File: config.mk
export PLATFORM = ihp-sg13g2
export DESIGN_NAME = lif_array_sched
export DESIGN_NICKNAME = d
export VERILOG_FILES = /design/src/rtl/lif_pkg.sv /design/src/rtl/lif_update.sv /design/src/rtl/lif_array_sched.sv
export SDC_FILE = /design/constraint.sdc
export NUM_CORES = 1
export LEC_CHECK = 0
export BUFFER_PORTS_ARGS = -buffer_cell sg13g2_buf_4
export CAP_MARGIN = 20
export CORE_MARGIN = 20
export CORE_UTILIZATION = 60
export CTS_CLUSTER_SIZE = 6
export DETAILED_ROUTE_END_ITERATION = 8
export GPL_TIMING_DRIVEN = 0
export HOLD_SLACK_MARGIN = 0.08
export PLACE_DENSITY_LB_ADDON = 0.1
export REMOVE_ABC_BUFFERS = 1
export SLEW_MARGIN = 15
export SYNTH_ARGS = -nofsm -noshare
export SYNTH_HDL_FRONTEND = slang
export SYNTH_HIERARCHICAL = 1
export SYNTH_SLANG_ARGS = --single-unit
File: constraint.sdc
create_clock -name clk -period 12.1 [get_ports clk]
set_input_delay 0 -clock clk [delete_from_list [all_inputs] [get_ports clk]]
set_output_delay 0 -clock clk [all_outputs]
set_load 0.03 [all_outputs]
File: src/rtl/lif_pkg.sv
// Shared constants, FSM encoding and fixed-point helper for the LIF neuron array.
package lif_pkg;

    localparam int unsigned DW        = 8;
    localparam int unsigned PW        = 17;
    localparam int unsigned ADAPT_INC = 295;
    localparam int unsigned ADAPT_DEC = 250;
    localparam int unsigned THR_MAX   = 220;
    localparam int unsigned THR_MIN   = 32;
    localparam int unsigned BETA_MIN  = 128;
    localparam int unsigned BETA_MAX  = 220;

    typedef enum logic [2:0] {
        S_IDLE,
        S_FETCH,
        S_UPDATE,
        S_EMIT,
        S_DONE
    } fsm_t;

    // (v * k) >> 8 evaluated at 17 bits, truncated to 8 bits
    function automatic logic [DW-1:0] scale8(input logic [DW-1:0] v, input int unsigned k);
        logic [PW-1:0] p;
        p = PW'(v) * PW'(k);
        return DW'(p >> 8);
    endfunction

endpackage

File: src/rtl/lif_update.sv
// Single-neuron LIF update: fire decision on the stored state, leak/integrate, adaptation.
module lif_update
    import lif_pkg::*;
(
    input  logic [DW-1:0] i_state,
    input  logic [DW-1:0] i_thr,
    input  logic [DW-1:0] i_beta,
    input  logic [DW-1:0] i_cur,
    input  logic          i_adapt_thr,
    input  logic          i_adapt_beta,
    output logic          o_fire,
    output logic [DW-1:0] o_state_n,
    output logic [DW-1:0] o_thr_n,
    output logic [DW-1:0] o_beta_n
);

    logic [DW-1:0] w_decay;
    logic [DW:0]   w_sum;

    assign w_decay = scale8(i_state, i_beta);
    assign w_sum   = (DW+1)'(i_cur) + (DW+1)'(w_decay);

    // Fire resets the membrane and tightens adaptation; otherwise integrate with saturation
    always_comb begin
        o_fire    = (i_state >= i_thr);
        o_state_n = '0;
        o_thr_n   = i_thr;
        o_beta_n  = i_beta;
        if (o_fire) begin
            if (i_adapt_thr && (i_thr < DW'(THR_MAX)))
                o_thr_n = scale8(i_thr, ADAPT_INC);
            if (i_adapt_beta && (i_beta > DW'(BETA_MIN)))
                o_beta_n = scale8(i_beta, ADAPT_DEC);
        end else begin
            o_state_n = w_sum[DW] ? {DW{1'b1}} : w_sum[DW-1:0];
            if (i_adapt_thr && (i_thr > DW'(THR_MIN)))
                o_thr_n = scale8(i_thr, ADAPT_DEC);
            if (i_adapt_beta && (i_beta < DW'(BETA_MAX)))
                o_beta_n = scale8(i_beta, ADAPT_INC);
        end
    end

endmodule

File: src/rtl/lif_array_sched.sv
// Time-multiplexed scheduler sharing one LIF update datapath across N virtual neurons.
module lif_array_sched
    import lif_pkg::*;
#(
    parameter  int unsigned N_NEURONS   = 4,
    parameter  int unsigned THRESH_INIT = 100,
    parameter  int unsigned BETA_INIT   = 224,
    localparam int unsigned IW          = $clog2(N_NEURONS)
)
(
    input  logic          clk,
    input  logic          rst_n,
    input  logic          start,
    input  logic          adaptive_threshold,
    input  logic          adaptive_beta,
    input  logic          cur_valid,
    input  logic [DW-1:0] cur_data,
    output logic          cur_ready,
    output logic [IW-1:0] cur_idx,
    output logic          spike_valid,
    output logic [IW-1:0] spike_id,
    input  logic          spike_ready,
    output logic          busy,
    output logic          done,
    input  logic [IW-1:0] mon_sel,
    output logic [DW-1:0] mon_state
);

    fsm_t          r_fsm;
    fsm_t          w_fsm_n;
    logic [IW-1:0] r_idx;
    logic [IW-1:0] w_idx_n;
    logic [DW-1:0] r_cur;
    logic [DW-1:0] r_state [N_NEURONS];
    logic [DW-1:0] r_thr   [N_NEURONS];
    logic [DW-1:0] r_beta  [N_NEURONS];

    logic          w_fire;
    logic [DW-1:0] w_state_n;
    logic [DW-1:0] w_thr_n;
    logic [DW-1:0] w_beta_n;
    logic          w_last;

    assign w_last = (r_idx == IW'(N_NEURONS - 1));

    lif_update u_update (
        .i_state      (r_state[r_idx]),
        .i_thr        (r_thr[r_idx]),
        .i_beta       (r_beta[r_idx]),
        .i_cur        (r_cur),
        .i_adapt_thr  (adaptive_threshold),
        .i_adapt_beta (adaptive_beta),
        .o_fire       (w_fire),
        .o_state_n    (w_state_n),
        .o_thr_n      (w_thr_n),
        .o_beta_n     (w_beta_n)
    );

    // FSM state, neuron index and latched input current
    always_ff @(posedge clk) begin
        if (!rst_n) begin
            r_fsm <= S_IDLE;
            r_idx <= '0;
            r_cur <= '0;
        end else begin
            r_fsm <= w_fsm_n;
            r_idx <= w_idx_n;
            if ((r_fsm == S_FETCH) && cur_valid)
                r_cur <= cur_data;
        end
    end

    // Next-state logic; a completed neuron either wraps to DONE or advances idx
    always_comb begin
        w_fsm_n = r_fsm;
        w_idx_n = r_idx;
        case (r_fsm)
            S_IDLE: begin
                if (start) begin
                    w_fsm_n = S_FETCH;
                    w_idx_n = '0;
                end
            end
            S_FETCH: begin
                if (cur_valid)
                    w_fsm_n = S_UPDATE;
            end
            S_UPDATE: begin
                if (w_fire) begin
                    w_fsm_n = S_EMIT;
                end else if (w_last) begin
                    w_fsm_n = S_DONE;
                end else begin
                    w_fsm_n = S_FETCH;
                    w_idx_n = r_idx + IW'(1);
                end
            end
            S_EMIT: begin
                if (spike_ready) begin
                    if (w_last) begin
                        w_fsm_n = S_DONE;
                    end else begin
                        w_fsm_n = S_FETCH;
                        w_idx_n = r_idx + IW'(1);
                    end
                end
            end
            S_DONE: begin
                w_fsm_n = S_IDLE;
            end
            default: begin
                w_fsm_n = S_IDLE;
                w_idx_n = '0;
            end
        endcase
    end

    // Per-neuron membrane, threshold and decay storage; written back once per UPDATE
    always_ff @(posedge clk) begin
        if (!rst_n) begin
            for (int i = 0; i < int'(N_NEURONS); i++) begin
                r_state[i] <= '0;
                r_thr[i]   <= DW'(THRESH_INIT);
                r_beta[i]  <= DW'(BETA_INIT);
            end
        end else if (r_fsm == S_UPDATE) begin
            r_state[r_idx] <= w_state_n;
            r_thr[r_idx]   <= w_thr_n;
            r_beta[r_idx]  <= w_beta_n;
        end
    end

    // Handshake and status outputs decoded from registered state only
    assign cur_ready   = (r_fsm == S_FETCH);
    assign cur_idx     = r_idx;
    assign spike_valid = (r_fsm == S_EMIT);
    assign spike_id    = r_idx;
    assign busy        = (r_fsm != S_IDLE);
    assign done        = (r_fsm == S_DONE);

    // Debug read port; out-of-range selects read as zero
    assign mon_state = (32'(mon_sel) < N_NEURONS) ? r_state[mon_sel] : '0;

endmodule
File: ihp-sg13g2_excerpts/config.mk
# From ihp-sg13g2/config.mk (excerpt)
# The design's config.mk overrides what is set with ?=.
export DONT_USE_CELLS += \
sg13g2_lgcp_1 \
sg13g2_sighold \
sg13g2_slgcp_1 \
sg13g2_dfrbp_2
export CORE_MARGIN ?= 17.5
export PLACE_DENSITY ?= 0.65
export MIN_ROUTING_LAYER    ?= Metal2
export MAX_ROUTING_LAYER    ?= Metal5
File: ihp-sg13g2_excerpts/tech.lef
# From ihp-sg13g2/lef/sg13g2_tech.lef (excerpt)
LAYER Metal1
  TYPE ROUTING ;
  DIRECTION HORIZONTAL ;
  PITCH 0.42 ;
  WIDTH 0.16 ;
END Metal1
LAYER Metal2
  TYPE ROUTING ;
  DIRECTION VERTICAL ;
  PITCH 0.48 ;
  WIDTH 0.20 ;
END Metal2
LAYER Metal3
  TYPE ROUTING ;
  DIRECTION HORIZONTAL ;
  PITCH 0.42 ;
  WIDTH 0.20 ;
END Metal3
LAYER Metal4
  TYPE ROUTING ;
  DIRECTION VERTICAL ;
  PITCH 0.48 ;
  WIDTH 0.20 ;
END Metal4
LAYER Metal5
  TYPE ROUTING ;
  DIRECTION HORIZONTAL ;
  PITCH 0.42 ;
  WIDTH 0.20 ;
END Metal5
# From ihp-sg13g2/lef/sg13g2_stdcell.lef (excerpt)
SITE CoreSite
  CLASS CORE ;
  SIZE 0.48 BY 3.78 ;
END CoreSite
File: ihp-sg13g2_excerpts/setRC.tcl
# From ihp-sg13g2/setRC.tcl (excerpt)
# Resistance in kohm and capacitance in pF, per um of wire. Final timing uses extracted values instead.
set_layer_rc -layer Metal2 -resistance 2.53519E-03 -capacitance 1.69121E-04
set_layer_rc -layer Metal3 -resistance 1.54329E-03 -capacitance 1.82832E-04
set_layer_rc -layer Metal4 -resistance 6.31424E-04 -capacitance 1.66454E-04
set_layer_rc -layer Metal5 -resistance 6.84051E-04 -capacitance 8.57431E-05
set_wire_rc -signal -resistance 2.07259E-03 -capacitance 1.73072E-04
set_wire_rc -clock -resistance 2.48603E-03 -capacitance 1.44812E-04
File: ihp-sg13g2_excerpts/cells.lib
/* Parts of the Liberty data used for synthesis and timing (excerpt, values as in the source). It
   holds, for a selection of cell families, the type with the most total area after synthesis of run
   1. It also covers part of the worst setup path after layout of run 1. Some of that path's arcs
   have their delay table, with only the index points near the path's slews and loads. Of an arc's
   conditions, only those that set its delay on the path are kept. Other cells, attributes and
   tables are omitted. */
/* ihp-sg13g2/lib/sg13g2_stdcell_typ_1p20V_25C.lib */
library (sg13g2_stdcell_typ_1p20V_25C) {
  delay_model : table_lookup;
  capacitive_load_unit (1,pf);
  leakage_power_unit : "1pW";
  time_unit : "1ns";
  voltage_unit : "1V";
  nom_temperature : 25;
  nom_voltage : 1.2;
  operating_conditions (sg13g2_stdcell_typ_1p20V_25C) {
    process : 1;
    temperature : 25;
    voltage : 1.2;
  }
  lu_table_template (TIMING_DELAY_7x7ds1) {
    variable_1 : input_net_transition;
    variable_2 : total_output_net_capacitance;
  }
  cell (sg13g2_a21oi_1) {
    area : 9.072;
    cell_leakage_power : 114.477;
    pin (Y) {
      direction : "output";
      function : "!((A1*A2)+B1)";
    }
    pin (A1) {
      direction : "input";
      capacitance : 0.00301392;
    }
    pin (A2) {
      direction : "input";
      capacitance : 0.00304949;
    }
    pin (B1) {
      direction : "input";
      capacitance : 0.00287829;
    }
  }
  cell (sg13g2_a21oi_2) {
    area : 14.5152;
    pin (Y) {
      direction : "output";
      function : "!((A1*A2)+B1)";
      timing () {
        related_pin : "A2";
        timing_sense : negative_unate;
        timing_type : combinational;
        cell_fall (TIMING_DELAY_7x7ds1) {
          index_1 ("0.0966, 0.174, 0.3294");
          index_2 ("0.001, 0.0468, 0.078");
          values ( \
            "0.0687005, 0.175312, 0.239961", \
            "0.0866366, 0.20758, 0.274904", \
            "0.11129, 0.26087, 0.336004" \
          );
        }
      }
    }
    pin (A1) {
      direction : "input";
      capacitance : 0.00581304;
    }
    pin (A2) {
      direction : "input";
      capacitance : 0.00608028;
    }
    pin (B1) {
      direction : "input";
      capacitance : 0.00564011;
    }
  }
  cell (sg13g2_buf_1) {
    area : 7.2576;
    pin (X) {
      direction : "output";
      function : "A";
      timing () {
        related_pin : "A";
        timing_sense : positive_unate;
        timing_type : combinational;
        cell_rise (TIMING_DELAY_7x7ds1) {
          index_1 ("0.0186, 0.0966, 0.174, 0.3294");
          index_2 ("0.039, 0.0648, 0.108, 0.18");
          values ( \
            "0.158891, 0.230819, 0.350969, 0.551218", \
            "0.192875, 0.26469, 0.385024, 0.585176", \
            "0.214343, 0.286279, 0.406452, 0.606907", \
            "0.246186, 0.317797, 0.437829, 0.63809" \
          );
        }
      }
    }
    pin (A) {
      direction : "input";
      capacitance : 0.00226339;
    }
  }
  cell (sg13g2_dfrbpq_1) {
    area : 48.9888;
    cell_leakage_power : 510.516;
    pin (Q) {
      direction : "output";
      function : "IQ";
      timing () {
        related_pin : "CLK";
        timing_sense : non_unate;
        timing_type : rising_edge;
        cell_rise (TIMING_DELAY_7x7ds1) {
          index_1 ("0.0186, 0.0966, 0.174");
          index_2 ("0.001, 0.0234, 0.039");
          values ( \
            "0.156312, 0.221556, 0.264872", \
            "0.193883, 0.259702, 0.303134", \
            "0.219552, 0.28525, 0.328671" \
          );
        }
      }
    }
    pin (CLK) {
      direction : "input";
      capacitance : 0.00276968;
    }
    pin (D) {
      direction : "input";
      capacitance : 0.00141962;
    }
    pin (RESET_B) {
      direction : "input";
      capacitance : 0.00508666;
    }
    ff (IQ,IQN) {
      clear : "RESET_B'";
      clocked_on : "CLK";
      next_state : "D";
    }
  }
  cell (sg13g2_inv_1) {
    area : 5.4432;
    pin (Y) {
      direction : "output";
      function : "!(A)";
      timing () {
        related_pin : "A";
        timing_sense : negative_unate;
        timing_type : combinational;
        cell_rise (TIMING_DELAY_7x7ds1) {
          index_1 ("0.0966, 0.174, 0.3294");
          index_2 ("0.001, 0.0234, 0.039");
          values ( \
            "0.0398334, 0.127379, 0.172342", \
            "0.0494593, 0.16103, 0.211237", \
            "0.06145, 0.213087, 0.276414" \
          );
        }
      }
    }
    pin (A) {
      direction : "input";
      capacitance : 0.00286745;
    }
  }
  cell (sg13g2_mux4_1) {
    area : 38.1024;
    pin (X) {
      direction : "output";
      function : "(A0*(!S0*!S1))+(A1*(S0*!S1))+(A2*(!S0*S1))+(A3*(S0*S1))";
      timing () {
        related_pin : "S0";
        timing_sense : negative_unate;
        timing_type : combinational;
        when : "(A2 * !A3 * S1)";
        cell_fall (TIMING_DELAY_7x7ds1) {
          index_1 ("0.3294, 0.6408");
          index_2 ("0.001, 0.0234, 0.039");
          values ( \
            "0.296848, 0.377372, 0.417106", \
            "0.352369, 0.433161, 0.472763" \
          );
        }
      }
    }
    pin (A0) {
      direction : "input";
      capacitance : 0.0027824;
    }
    pin (A1) {
      direction : "input";
      capacitance : 0.00275974;
    }
    pin (A2) {
      direction : "input";
      capacitance : 0.00278105;
    }
    pin (A3) {
      direction : "input";
      capacitance : 0.00284281;
    }
    pin (S0) {
      direction : "input";
      capacitance : 0.00824878;
    }
    pin (S1) {
      direction : "input";
      capacitance : 0.00501805;
    }
  }
  cell (sg13g2_nand2_1) {
    area : 7.2576;
    cell_leakage_power : 81.2456;
    pin (Y) {
      direction : "output";
      function : "!(A*B)";
    }
    pin (A) {
      direction : "input";
      capacitance : 0.00288593;
    }
    pin (B) {
      direction : "input";
      capacitance : 0.00297812;
    }
  }
  cell (sg13g2_nand2b_1) {
    area : 9.072;
    pin (Y) {
      direction : "output";
      function : "!(!A_N*B)";
      timing () {
        related_pin : "A_N";
        timing_sense : positive_unate;
        timing_type : combinational;
        cell_fall (TIMING_DELAY_7x7ds1) {
          index_1 ("0.0186, 0.0966");
          index_2 ("0.001, 0.0234");
          values ( \
            "0.0626503, 0.158686", \
            "0.0948581, 0.191487" \
          );
        }
      }
    }
    pin (A_N) {
      direction : "input";
      capacitance : 0.00224218;
    }
    pin (B) {
      direction : "input";
      capacitance : 0.00302537;
    }
  }
  cell (sg13g2_o21ai_1) {
    area : 9.072;
    cell_leakage_power : 126.64;
    pin (Y) {
      direction : "output";
      function : "!((A1+A2)*B1)";
      timing () {
        related_pin : "A2";
        timing_sense : negative_unate;
        timing_type : combinational;
        cell_rise (TIMING_DELAY_7x7ds1) {
          index_1 ("0.0186, 0.0966");
          index_2 ("0.001, 0.0234");
          values ( \
            "0.0584838, 0.216364", \
            "0.0878974, 0.251992" \
          );
        }
      }
    }
    pin (A1) {
      direction : "input";
      capacitance : 0.00337155;
    }
    pin (A2) {
      direction : "input";
      capacitance : 0.0033406;
    }
    pin (B1) {
      direction : "input";
      capacitance : 0.00320963;
    }
  }
  cell (sg13g2_xnor2_1) {
    area : 14.5152;
    cell_leakage_power : 194.767;
    pin (Y) {
      direction : "output";
      function : "!(A^B)";
    }
    pin (A) {
      direction : "input";
      capacitance : 0.00562179;
    }
    pin (B) {
      direction : "input";
      capacitance : 0.00508831;
    }
  }
}
The excerpt's cells in the synthesized netlist of run 1
instances and area
  library cell      number  total area (sq um)
  dfrbpq_1          111     5437.8
  o21ai_1           258     2340.6
  nand2_1           290     2104.7
  xnor2_1           142     2061.2
  a21oi_1           157     1424.3
  mux4_1            32      1219.3
  buf_1             108     783.8
  inv_1             103     560.6
  nand2b_1          50      453.6
  a21oi_2           3       43.5
  other types (32)  640     6693.3
  all cells         1894    23122.7

Cell delays on the worst setup path of the routed design of run 1
Loads are pin plus wire capacitance. Wire resistance can move a delay away from a plain table lookup.

launch
  kind = register -> register
  launch clock arrival = 0.3070 ns

arcs
  library cell    pins      edges         input wire delay (ns)  slew at the input (ns)  load (pF)  cell delay (ns)  output arrival (ns)
  dfrbpq_1        CLK to Q  rise to rise  0.0000                 0.0291                  0.0037     0.1692           0.4762
  buf_1           A to X    rise to rise  0.0000                 0.0268                  0.0481     0.1868           0.6630
  buf_1           A to X    rise to rise  0.0020                 0.2007                  0.1227     0.4492           1.1141
  mux4_1          S0 to X   rise to fall  0.0029                 0.5007                  0.0056     0.3441           1.4612
  buf_1           A to X    fall to fall  0.0001                 0.0555                  0.0350     0.1493           1.6106
  buf_1           A to X    fall to fall  0.0005                 0.1139                  0.0386     0.1802           1.7913
  buf_1           A to X    fall to fall  0.0002                 0.1249                  0.0474     0.2031           1.9946
  buf_1           A to X    fall to fall  0.0003                 0.1515                  0.0372     0.1879           2.1828
  inv_1           A to Y    fall to rise  0.0009                 0.1214                  0.0233     0.1372           2.3208
  buf_1           A to X    rise to rise  0.0004                 0.1134                  0.0479     0.2211           2.5423
  buf_1           A to X    rise to rise  0.0004                 0.1999                  0.0496     0.2485           2.7912
  a21oi_1         B1 to Y   rise to fall  0.0015                 0.2072                  0.0032     0.0696           2.8623
  [8 not listed]  -         -             -                      -                       -          -                -
  nand2b_1        A_N to Y  fall to fall  0.0003                 0.0680                  0.0090     0.1176           4.4085
  a221oi_1        B2 to Y   fall to rise  0.0001                 0.0702                  0.0060     0.1710           4.5796
  xnor2_1         B to Y    rise to rise  0.0000                 0.1420                  0.0210     0.2203           4.7999
  a21oi_2         A2 to Y   rise to fall  0.0002                 0.2076                  0.0116     0.1214           4.9215
  o21ai_1         A2 to Y   fall to rise  0.0001                 0.0836                  0.0097     0.1461           5.0677
  a221oi_1        B1 to Y   rise to fall  0.0001                 0.1318                  0.0139     0.1516           5.2194
  o21ai_1         A1 to Y   fall to rise  0.0002                 0.1303                  0.0104     0.1721           5.3917
  and3_2          C to X    rise to rise  0.0001                 0.1390                  0.0118     0.1888           5.5806
  o21ai_1         A2 to Y   rise to fall  0.0001                 0.0522                  0.0148     0.1105           5.6912
  a21oi_1         A1 to Y   fall to rise  0.0001                 0.1076                  0.0295     0.2498           5.9411
  inv_1           A to Y    rise to fall  0.0009                 0.2674                  0.0056     0.0841           6.0261
  o21ai_1         A1 to Y   fall to rise  0.0000                 0.0613                  0.0049     0.1098           6.1360

end of the path
  arrival time = 6.1360 ns
  required time = 12.2591 ns
  slack = 6.1230 ns

==> impl_metrics.csv, run 1 <==
group,metric,value,unit
cts,cts_sinks,111,
global_routing,track_usage,12.8,%
sta,rsz0062_at_grt,"no",
detailed_routing,drt-pass1-iter-count,5,
cts,h-tree-depth,4,
cts,cts_root_buf,"buf_8",
setup_path,critPathSlowestCell,"buf_1",
pwr,peakVddDrop,2.99,mV
status,status,"finished, violations left",
final_layout,synthToLayoutAreaGrowth,10.1,%
sta,worstMarginPinSlew,0.501,ns
detailed_routing,wl_metal2,26500,µm
sta,setup_violations,0,
sta,fin_ws,6.12,ns
global_routing,grt.overflow.total,0,
detailed_routing,antenna_left,0,
yosys,synth_cell_types,42,
detailed_routing,wl_metal4,4870,µm
sta,drv_fanout,1,
yosys,yosys_register_bits,111,
setup_path,cp-start-kind,"flop",
die,well_tap_count,0,
place,placed_area,24400,µm²
detailed_routing,wl_metal3,22200,µm
detailed_routing,highest_layer,"Metal5",
cts,cts_inserted_buffers,17,
die,die-area,55800,µm²
setup_path,cp.depth,31,
sta,finalHoldViolCount,0,
detailed_routing,routed_via_density,6.59,
place,dp_hpwl,43000,µm
setup_path,path_max_fanout,8,
worst_hold_path,holdPathStages,6,
die,start_util,61.3,%
detailed_routing,wl_per_cell,25.3,µm
detailed_routing,drc,0,
place,gp_congestion,0.475,
place,port_buffers,32,
die,core,37800,µm²
sta,fin_crit,5.98,ns
cts,clk_latency,0.31,ns
die,die_x,236,µm
final_layout,antennaDiodeCount,0,
final_layout,nNetsFinal,2138,
setup_path,worst-path-buf-inv,10,
yosys,synthCells,1894,
cts,clk_pin_slew,0.03,ns
sta,whs,0.108,ns
final_layout,finish.instance_area,25500,µm²
pwr,p_per_area,37.4,nW/µm²
setup_path,required,12.26,ns
sta,drv_slew,0,
worst_hold_path,min_path_type,"in -> reg",
setup_path,reg2reg_depth,31,
sta,skew,0.0167,ns
run,max_cap_violations,0,
detailed_routing,drt_iter0_drc,1186,
global_routing,antenna_found_initial,0,
global_routing,grt_pass1_vias,13100,
final_layout,nFillCells,2004,
sta,fmax,167,MHz
setup_path,end_kind,"flop",
sta,slew_headroom,80.0,%
yosys,synth-seq-area-share,23.5,%
die,pin_count,33,
setup_path,r2r_slack,6.12,ns
sta,finalCritPeriodShare,49.4,%
setup_path,critPathCapture,"r_state[1][0]",
setup_path,arrival,6.14,ns
yosys,yosysWarningCount,4,
status,violations,"fanout limit",
sta,tns,0,ns
detailed_routing,totalWireLength,53700,µm
pwr,leakage,880,nW
yosys,synth.avg_cell_area,12.2,µm²
final_layout,drive_above_1_share,3.25,%
pwr,finalPower,0.952,mW
cts,cts_tree,"done",
die,placementRows,51,
setup_path,reg2reg_to,"r_state[1][0]",
detailed_routing,vias,14000,
setup_path,crit_path_frequent_cell,"buf_1",
global_routing,grt_pass1_wl,85600,µm
setup_path,crit_type,"reg -> reg",
setup_path,cp_top_family,"buffers and inverters",
global_routing,grt_max_degree,17,
place,pre_cts_slack,6.31,ns
yosys,synth_area,23100,µm²
cts,cts_resized,0,
setup_path,critPathMaxStageDelay,0.45,ns
cts,cts_max_path_buffers,2,
die,dieHeight,236,µm
## worst min-delay path by stage
stage                             start      endpoint
after floorplan                   start          flop
after global placement      cur_data[5]      r_cur[5]
after detailed placement    cur_data[2]      r_cur[2]
after CTS                 adaptive_beta  r_beta[1][6]
after global routing      adaptive_beta  r_beta[1][6]
final                     adaptive_beta  r_beta[1][6]
## cells in the mapped netlist, drive strengths merged
cell type | number | area share, %
dfrbpq | 111 | 24
mux4 | 32 | 5.3
a21oi | 160 | 6.3
nand3 | 72 | 2.8
a221oi | 40 | 2.5
or2 | 24 | 0.94
inv | 105 | 2.5
and4 | 2 | 0.13
nand2 | 292 | 9.2
a22oi | 48 | 2.3
tiehi | 1 | 0.031
buf | 162 | 6.5
a21o | 34 | 1.9
nor4 | 7 | 0.42
nor3 | 36 | 1.5
or4 | 2 | 0.13
o21ai | 258 | 10
and3 | 10 | 0.55
nor2 | 173 | 5.5
xor2 | 44 | 2.8
nand2b | 51 | 2.0
nand4 | 11 | 0.52
or3 | 6 | 0.33
nand3b | 7 | 0.38
xnor2 | 142 | 8.9
and2 | 32 | 1.3
nor2b | 20 | 0.78
mux2 | 12 | 0.96
## routing by layer
metal   GRT usage, %  vias up
Metal1             -     6905
Metal2          32.7     6281
Metal3          18.8      771
Metal4          1.02       20
Metal5        0.0250        -
## layout make-up
cell class                 count  area, µm²  area share, %
multi-input combinational   1515      15600           61.3
sequential                   111       5440           21.4
timing repair buffer         260       2280           8.97
tie                          111        806           3.16
clock buffer                  17        749           2.94
inverter                     105        575           2.26
clock inverter                 1       5.44         0.0214
## tightest hold or removal path, stage by stage
cell and delay [ns]:
buf_4 0.07, inv_1 0.03, a221oi_1 0.07, a21o_1 0.11, nor2_1 0.07, a21oi_1 0.03
## layout by cell type, fill, tap and decap left out, types with 3 or more instances in the layout
master / n
or2_1: 24
nor2_2: 3
buf_4: 32
nand4_1: 11
xor2_1: 44
buf_16: 16
buf_1: 210
nor2_1: 170
nor4_1: 5
and3_1: 8
a21oi_1: 157
nand3b_1: 7
a21oi_2: 3
a21o_1: 33
nor3_1: 34
nand3_1: 72
o21ai_1: 258
nor2b_1: 20
a22oi_1: 48
mux2_1: 10
dfrbpq_1: 111
a221oi_1: 40
dlygate4sd3_1: 18
xnor2_1: 142
or3_1: 6
inv_1: 104
and2_1: 32
mux4_1: 32
nand2_1: 290
tiehi: 111
nand2b_1: 50
## state kept, by name, indices dropped and copies added (netlist names), named ones only
signal / flops
r_beta: 32
r_state: 32
r_thr: 32
r_cur: 8
r_fsm: 3
cur_idx: 2
## logic make-up after synthesis
logic type / after synthesis / share of synthesized area [%]
AOI/OAI and AO/OA: 540 / 23.1
xor gates and xnor gates: 186 / 11.7
buffers and inverters: 267 / 9.00
DFF: 111 / 23.5
muxes: 44 / 6.23
other: 1 / 0.0314
and+or+nand+nor: 745 / 26.4
## per-stage QoR
stage,utilization [%],std cells
6_report,67.4,2120
5_1_grt,67.4,2120
4_1_cts,67.4,2120
3_5_place_dp,64.6,2084
3_3_place_gp,60.6,1874
2_1_floorplan,-,1842
## where the power goes
group	internal, mW	switching (mW)
Sequential	0.490	0.00170
Clock	0.198	0.104
Combinational	0.0617	0.0948
Total	0.750	0.201
## timing repair
action                    in CTS  in global routing
hold buffers                  18                  0
hold endpoints to repair      24                  0
setup buffers                  0                  0
(Power assumes the default switching activity.)
==> run 2, diff against run 1 <==
- clock period: 12.1 -> 6.1 ns (I/O delays scaled with it)
==> run 2 against run 1 <==
Compared with the run above:
- the run still ends with fanout limit unresolved
- cell area is essentially flat
- largest cell class unchanged
- die area is the same
- clock power grew 99%
- largest power group unchanged
==> impl_metrics.csv, run 2 (same netlist as run 1, synthesis figures left out) <==
group,metric,value,unit
status,status,"finished, violations left",
status,violations,"fanout limit",
final_layout,antennaDiodeCount,0,
setup_path,critPathMaxStageDelay,0.26,ns
detailed_routing,drt_iter0_drc,1235,
die,well_tap_count,0,
global_routing,grt_pass1_wl,85600,µm
setup_path,end_kind,"flop",
setup_path,crit_path_frequent_cell,"buf_1",
final_layout,drive_above_1_share,3.44,%
cts,cts_sinks,111,
final_layout,final_common_cell,"nand2_1",
detailed_routing,totalWireLength,53800,µm
sta,finalCritPeriodShare,90.6,%
detailed_routing,routed_via_density,6.62,
final_layout,finish.instance_area,25500,µm²
setup_path,critPathSlowestCell,"mux4_1",
setup_path,crit_type,"reg -> reg",
sta,finalHoldViolCount,0,
cts,cts_max_path_buffers,2,
die,dieHeight,236,µm
worst_hold_path,min_path_type,"in -> reg",
pwr,p_per_area,74.1,nW/µm²
die,start_util,61.3,%
pwr,peakVddDrop,5.93,mV
sta,drv_slew,0,
global_routing,grt.overflow.total,0,
die,pin_count,33,
die,placementRows,51,
detailed_routing,vias,14000,
detailed_routing,antenna_left,0,
final_layout,layout_common_cells,"nand2_1 (290), o21ai_1 (258), buf_1 (208)",
detailed_routing,drt-pass1-iter-count,5,
final_layout,area.sequential,5440,µm²
cts,cts_root_buf,"buf_8",
sta,slew_headroom,81.3,%
global_routing,grt_pass1_vias,13100,
setup_path,arrival,5.70,ns
die,core,37800,µm²
sta,fmax,181,MHz
final_layout,fin_util,67.5,%
detailed_routing,wl_per_cell,25.4,µm
final_layout,reg_top3,"r_beta (32), r_state (32), r_thr (32)",
die,die-area,55800,µm²
cts,cts_tree,"done",
place,port_buffers,32,
place,pre_cts_slack,0.305,ns
sta,rsz0062_at_grt,"no",
sta,fin_crit,5.52,ns
sta,skew,0.0157,ns
place,gp_congestion,0.475,
global_routing,grt_max_degree,17,
setup_path,cp-start-kind,"flop",
place,placed_area,24400,µm²
sta,setup_violations,0,
run,max_cap_violations,0,
cts,clk_pin_slew,0.03,ns
final_layout,nNetsFinal,2139,
final_layout,multiInputGateArea,15600,µm²
global_routing,antenna_found_initial,0,
sta,fin_ws,0.576,ns
setup_path,path_max_fanout,8,
setup_path,cp_top_family,"buffers and inverters",
setup_path,required,6.28,ns
cts,h-tree-depth,4,
pwr,leakage,879,nW
sta,drv_fanout,1,
global_routing,track_usage,12.8,%
setup_path,worst-path-buf-inv,11,
sta,worstMarginPinSlew,0.468,ns
final_layout,nFillCells,2006,
detailed_routing,drc,0,
final_layout,synthToLayoutAreaGrowth,10.2,%
cts,clk_latency,0.31,ns
die,die_x,236,µm
cts,cts_inserted_buffers,17,
place,dp_hpwl,43000,µm
[run 2: cell count changes in the layout (fill, tap and decap cells not counted), sizes merged]
cell / delta
buf: +1
[run 2: repair_timing]
item | 4_1_cts | 5_1_grt
hold endpoints to repair | 24 | 0
hold buffers | 18 | 0
setup buffers | 0 | 1
gates resized for setup | 0 | 4
endpoints found under the setup margin | 0 | 32
[run 2: power by group]
| group | internal (mW) | switching [mW] |
|---|---|---|
| sequential | 0.972 | 0.00337 |
| clock | 0.393 | 0.208 |
| combinational | 0.122 | 0.188 |
[run 2: cell type report]
type | count | area share [%]
Clock buffer | 17 | 2.94
Sequential cell | 111 | 21.3
Inverter | 105 | 2.26
Tie cell | 111 | 3.16
Clock inverter | 1 | 0.0214
Multi-Input combinational cell | 1515 | 61.2
Timing Repair Buffer | 261 | 9.03
[run 2: worst reg2reg max path, delay by kind of cell, from the launching register on]
| kind | cells | stage delay [ns] |
|---|---|---|
| muxes | 1 | 0.27 |
| buffers and inverters | 11 | 1.97 |
| DFF | 1 | 0.17 |
| and+or+nand+nor | 5 | 0.77 |
| xor gates and xnor gates | 2 | 0.33 |
| AOI/OAI and AO/OA | 13 | 1.90 |
[run 2: routing by layer]
layer | GRT usage (%) | up-vias | wire [µm] | part of all wire, %
Metal4 | 1.02 | 19 | 4640 | 8.6
Metal3 | 18.8 | 789 | 22300 | 41
Metal1 | - | 6914 | - | -
Metal2 | 32.7 | 6322 | 26800 | 50
Metal5 | 0.0250 | - | 111 | 0.21
[run 2: per-stage QoR]
stage / cells / total power, mW / TNS, ns / hold slack, ns
4_1_cts: 2120 / 1.89 / 0 / 0.0972
3_5_place_dp: 2084 / 1.28 / 0 / 0.175
2_1_floorplan: 1842 / 1.19 / 0 / 0.0874
6_report: 2121 / 1.89 / 0 / 0.109
5_1_grt: 2121 / 1.95 / 0 / 0.119
3_3_place_gp: 1874 / 1.26 / -9.24 / 0.171
[run 2: worst paths after layout]
path                 startpoint       endpoint  slack, ns  depth (start not counted)
setup reg to reg           flop  r_state[1][4]       0.58                         32
hold reg to reg    r_beta[2][2]   r_beta[2][2]       0.29                          2
hold / removal    adaptive_beta   r_beta[1][6]       0.11                          6
setup / recovery           flop  r_state[1][4]       0.58                         32
==> run 3, diff against run 2 <==
- MAX_ROUTING_LAYER: default -> Metal4
==> run 3 against run 2 <==
Compared with the run above:
- the flow still finishes with violations (fanout limit)
- global-route usage up 4.9 points
- clock power about the same
- count of clock-buffer cells in the layout unchanged
- critical endpoint unchanged
- total power about the same
- clock skew down 0.0015 ns
- first-iteration DRC count down 3.1%
- die area unchanged
- largest power group unchanged
- cell area about the same
- critical path depth unchanged
- critical path type unchanged
==> impl_metrics.csv, run 3 (same netlist as run 1, synthesis figures left out) <==
group,metric,value,unit
die,pin_count,33,
final_layout,multiInputGateArea,15600,µm²
die,dieHeight,236,µm
sta,slew_headroom,81.2,%
cts,cts_sinks,111,
status,status,"finished, violations left",
sta,finalCritPeriodShare,89.6,%
cts,clk_pin_slew,0.03,ns
setup_path,critPathMaxStageDelay,0.26,ns
sta,whs,0.113,ns
setup_path,arrival,5.64,ns
final_layout,fin_util,67.5,%
setup_path,reg2reg_depth,32,
setup_path,required,6.28,ns
final_layout,instances_no_fill,2121,
place,dp_hpwl,43000,µm
detailed_routing,wl_per_cell,25.3,µm
sta,worstMarginPinSlew,0.470,ns
setup_path,path_max_fanout,8,
sta,drv_fanout,1,
global_routing,grt_max_degree,17,
global_routing,busiest_layer,"Metal2",
global_routing,grt_use_metal3,18.9,%
final_layout,final_common_cell,"nand2_1",
detailed_routing,antenna_left,0,
cts,cts_tree,"done",
sta,setup_violations,0,
die,start_util,61.3,%
cts,clk_latency,0.31,ns
global_routing,grt_pass1_wl,85700,µm
sta,fmax,183,MHz
setup_path,critPathSlowestCell,"mux4_1",
pwr,finalPower,1.89,mW
worst_hold_path,min_path_type,"in -> reg",
place,placed_area,24400,µm²
final_layout,reg_top3,"r_beta (32), r_state (32), r_thr (32)",
sta,tns,0,ns
cts,h-tree-depth,4,
pwr,leakage,879,nW
sta,skew,0.0142,ns
final_layout,antennaDiodeCount,0,
sta,finalHoldViolCount,0,
global_routing,grt_pass1_vias,13200,
detailed_routing,drt-pass1-iter-count,6,
setup_path,crit_type,"reg -> reg",
die,core,37800,µm²
final_layout,nNetsFinal,2139,
global_routing,grt_use_metal4,1.11,%
detailed_routing,totalWireLength,53800,µm
setup_path,end_kind,"flop",
cts,cts_root_buf,"buf_8",
sta,rsz0062_at_grt,"no",
pwr,peakVddDrop,5.91,mV
final_layout,nFillCells,2005,
global_routing,antenna_found_initial,0,
detailed_routing,routed_via_density,6.60,
cts,cts_inserted_buffers,17,
final_layout,finish.instance_area,25500,µm²
place,gp_congestion,0.583,
detailed_routing,drt_iter0_drc,1197,
sta,drv_slew,0,
status,violations,"fanout limit",
global_routing,grt.overflow.total,0,
place,dp.cells,2084,
cts,cts_max_path_buffers,2,
detailed_routing,vias,14000,
global_routing,grtUsagemetal2,32.6,%
final_layout,drive_above_1_share,3.49,%
final_layout,area.sequential,5440,µm²
setup_path,reg2reg_to,"r_state[1][4]",
setup_path,crit_path_frequent_cell,"buf_1",
worst_hold_path,min_from,"adaptive_beta",
die,die_x,236,µm
place,port_buffers,32,
die,die-area,55800,µm²
die,placementRows,51,
final_layout,synthToLayoutAreaGrowth,10.2,%
setup_path,cp-start-kind,"flop",
sta,fin_ws,0.637,ns
global_routing,track_usage,17.6,%
die,well_tap_count,0,
worst_hold_path,min_to,"r_beta[1][6]",
run,max_cap_violations,0,
pwr,p_per_area,74.1,nW/µm²
worst_hold_path,holdPathStages,6,
detailed_routing,drc,0,
setup_path,r2r_slack,0.64,ns
place,pre_cts_slack,0.305,ns
final_layout,layout_common_cells,"nand2_1 (290), o21ai_1 (258), buf_1 (207)",
sta,fin_crit,5.46,ns
[run 3: changes by cell type in the layout (fill, tap and decap cells not counted)]
| cell | previous run | this run |
|---|---|---|
| buf_1 | 208 | 207 |
| buf_2 | 2 | 3 |
[run 3: where the power goes]
group / internal, mW / switching (mW) / total, mW
sequential: 0.972 / 0.00330 / 0.976
combinational: 0.122 / 0.188 / 0.310
clock: 0.393 / 0.207 / 0.601
total: 1.49 / 0.398 / 1.89
[run 3: worst max-delay path by stage]
| stage | start | end | slack (ns) | depth (start not counted) |
|---|---|---|---|---|
| finish | flop | r_state[1][4] | 0.64 | 32 |
| global route | flop | r_state[3][3] | 0.06 | 31 |
| CTS | flop | r_state[1][0] | 0.20 | 31 |
| detailed placement | flop | r_state[1][0] | 0.31 | 31 |
| global placement | flop | r_state[0][4] | -0.35 | 23 |
| floorplan | flop | r_state[1][0] | 1.11 | 23 |
[run 3: timing repair]
action / in CTS / in global routing
setup endpoints to repair: 0 / 32
gates resized for setup: 0 / 5
hold buffers: 18 / 0
hold endpoints to repair: 24 / 0
setup buffers: 0 / 1
[run 3: critical path, delay by kind of cell (launching register included)]
kind	cells	cell delay [ns]
AOI/OAI and AO/OA	12	1.68
and+or+nand+nor	5	0.74
DFF	1	0.17
buffers and inverters	11	1.93
muxes	1	0.26
xor gates and xnor gates	3	0.54
[run 3: final cells by class]
type	count	share of cell area (%)
clock buffers	17	2.94
clock inverters	1	0.0214
inverters	105	2.26
multi-input cells	1515	61.2
flip-flops and latches	111	21.3
tie cells	111	3.16
repair buffers	261	9.04
[run 3: layer usage]
metal	vias to the layer above	wire length (µm)
Metal1	6896	-
Metal2	6350	26700
Metal3	759	22400
Metal4	0	4720
Metal5	-	0
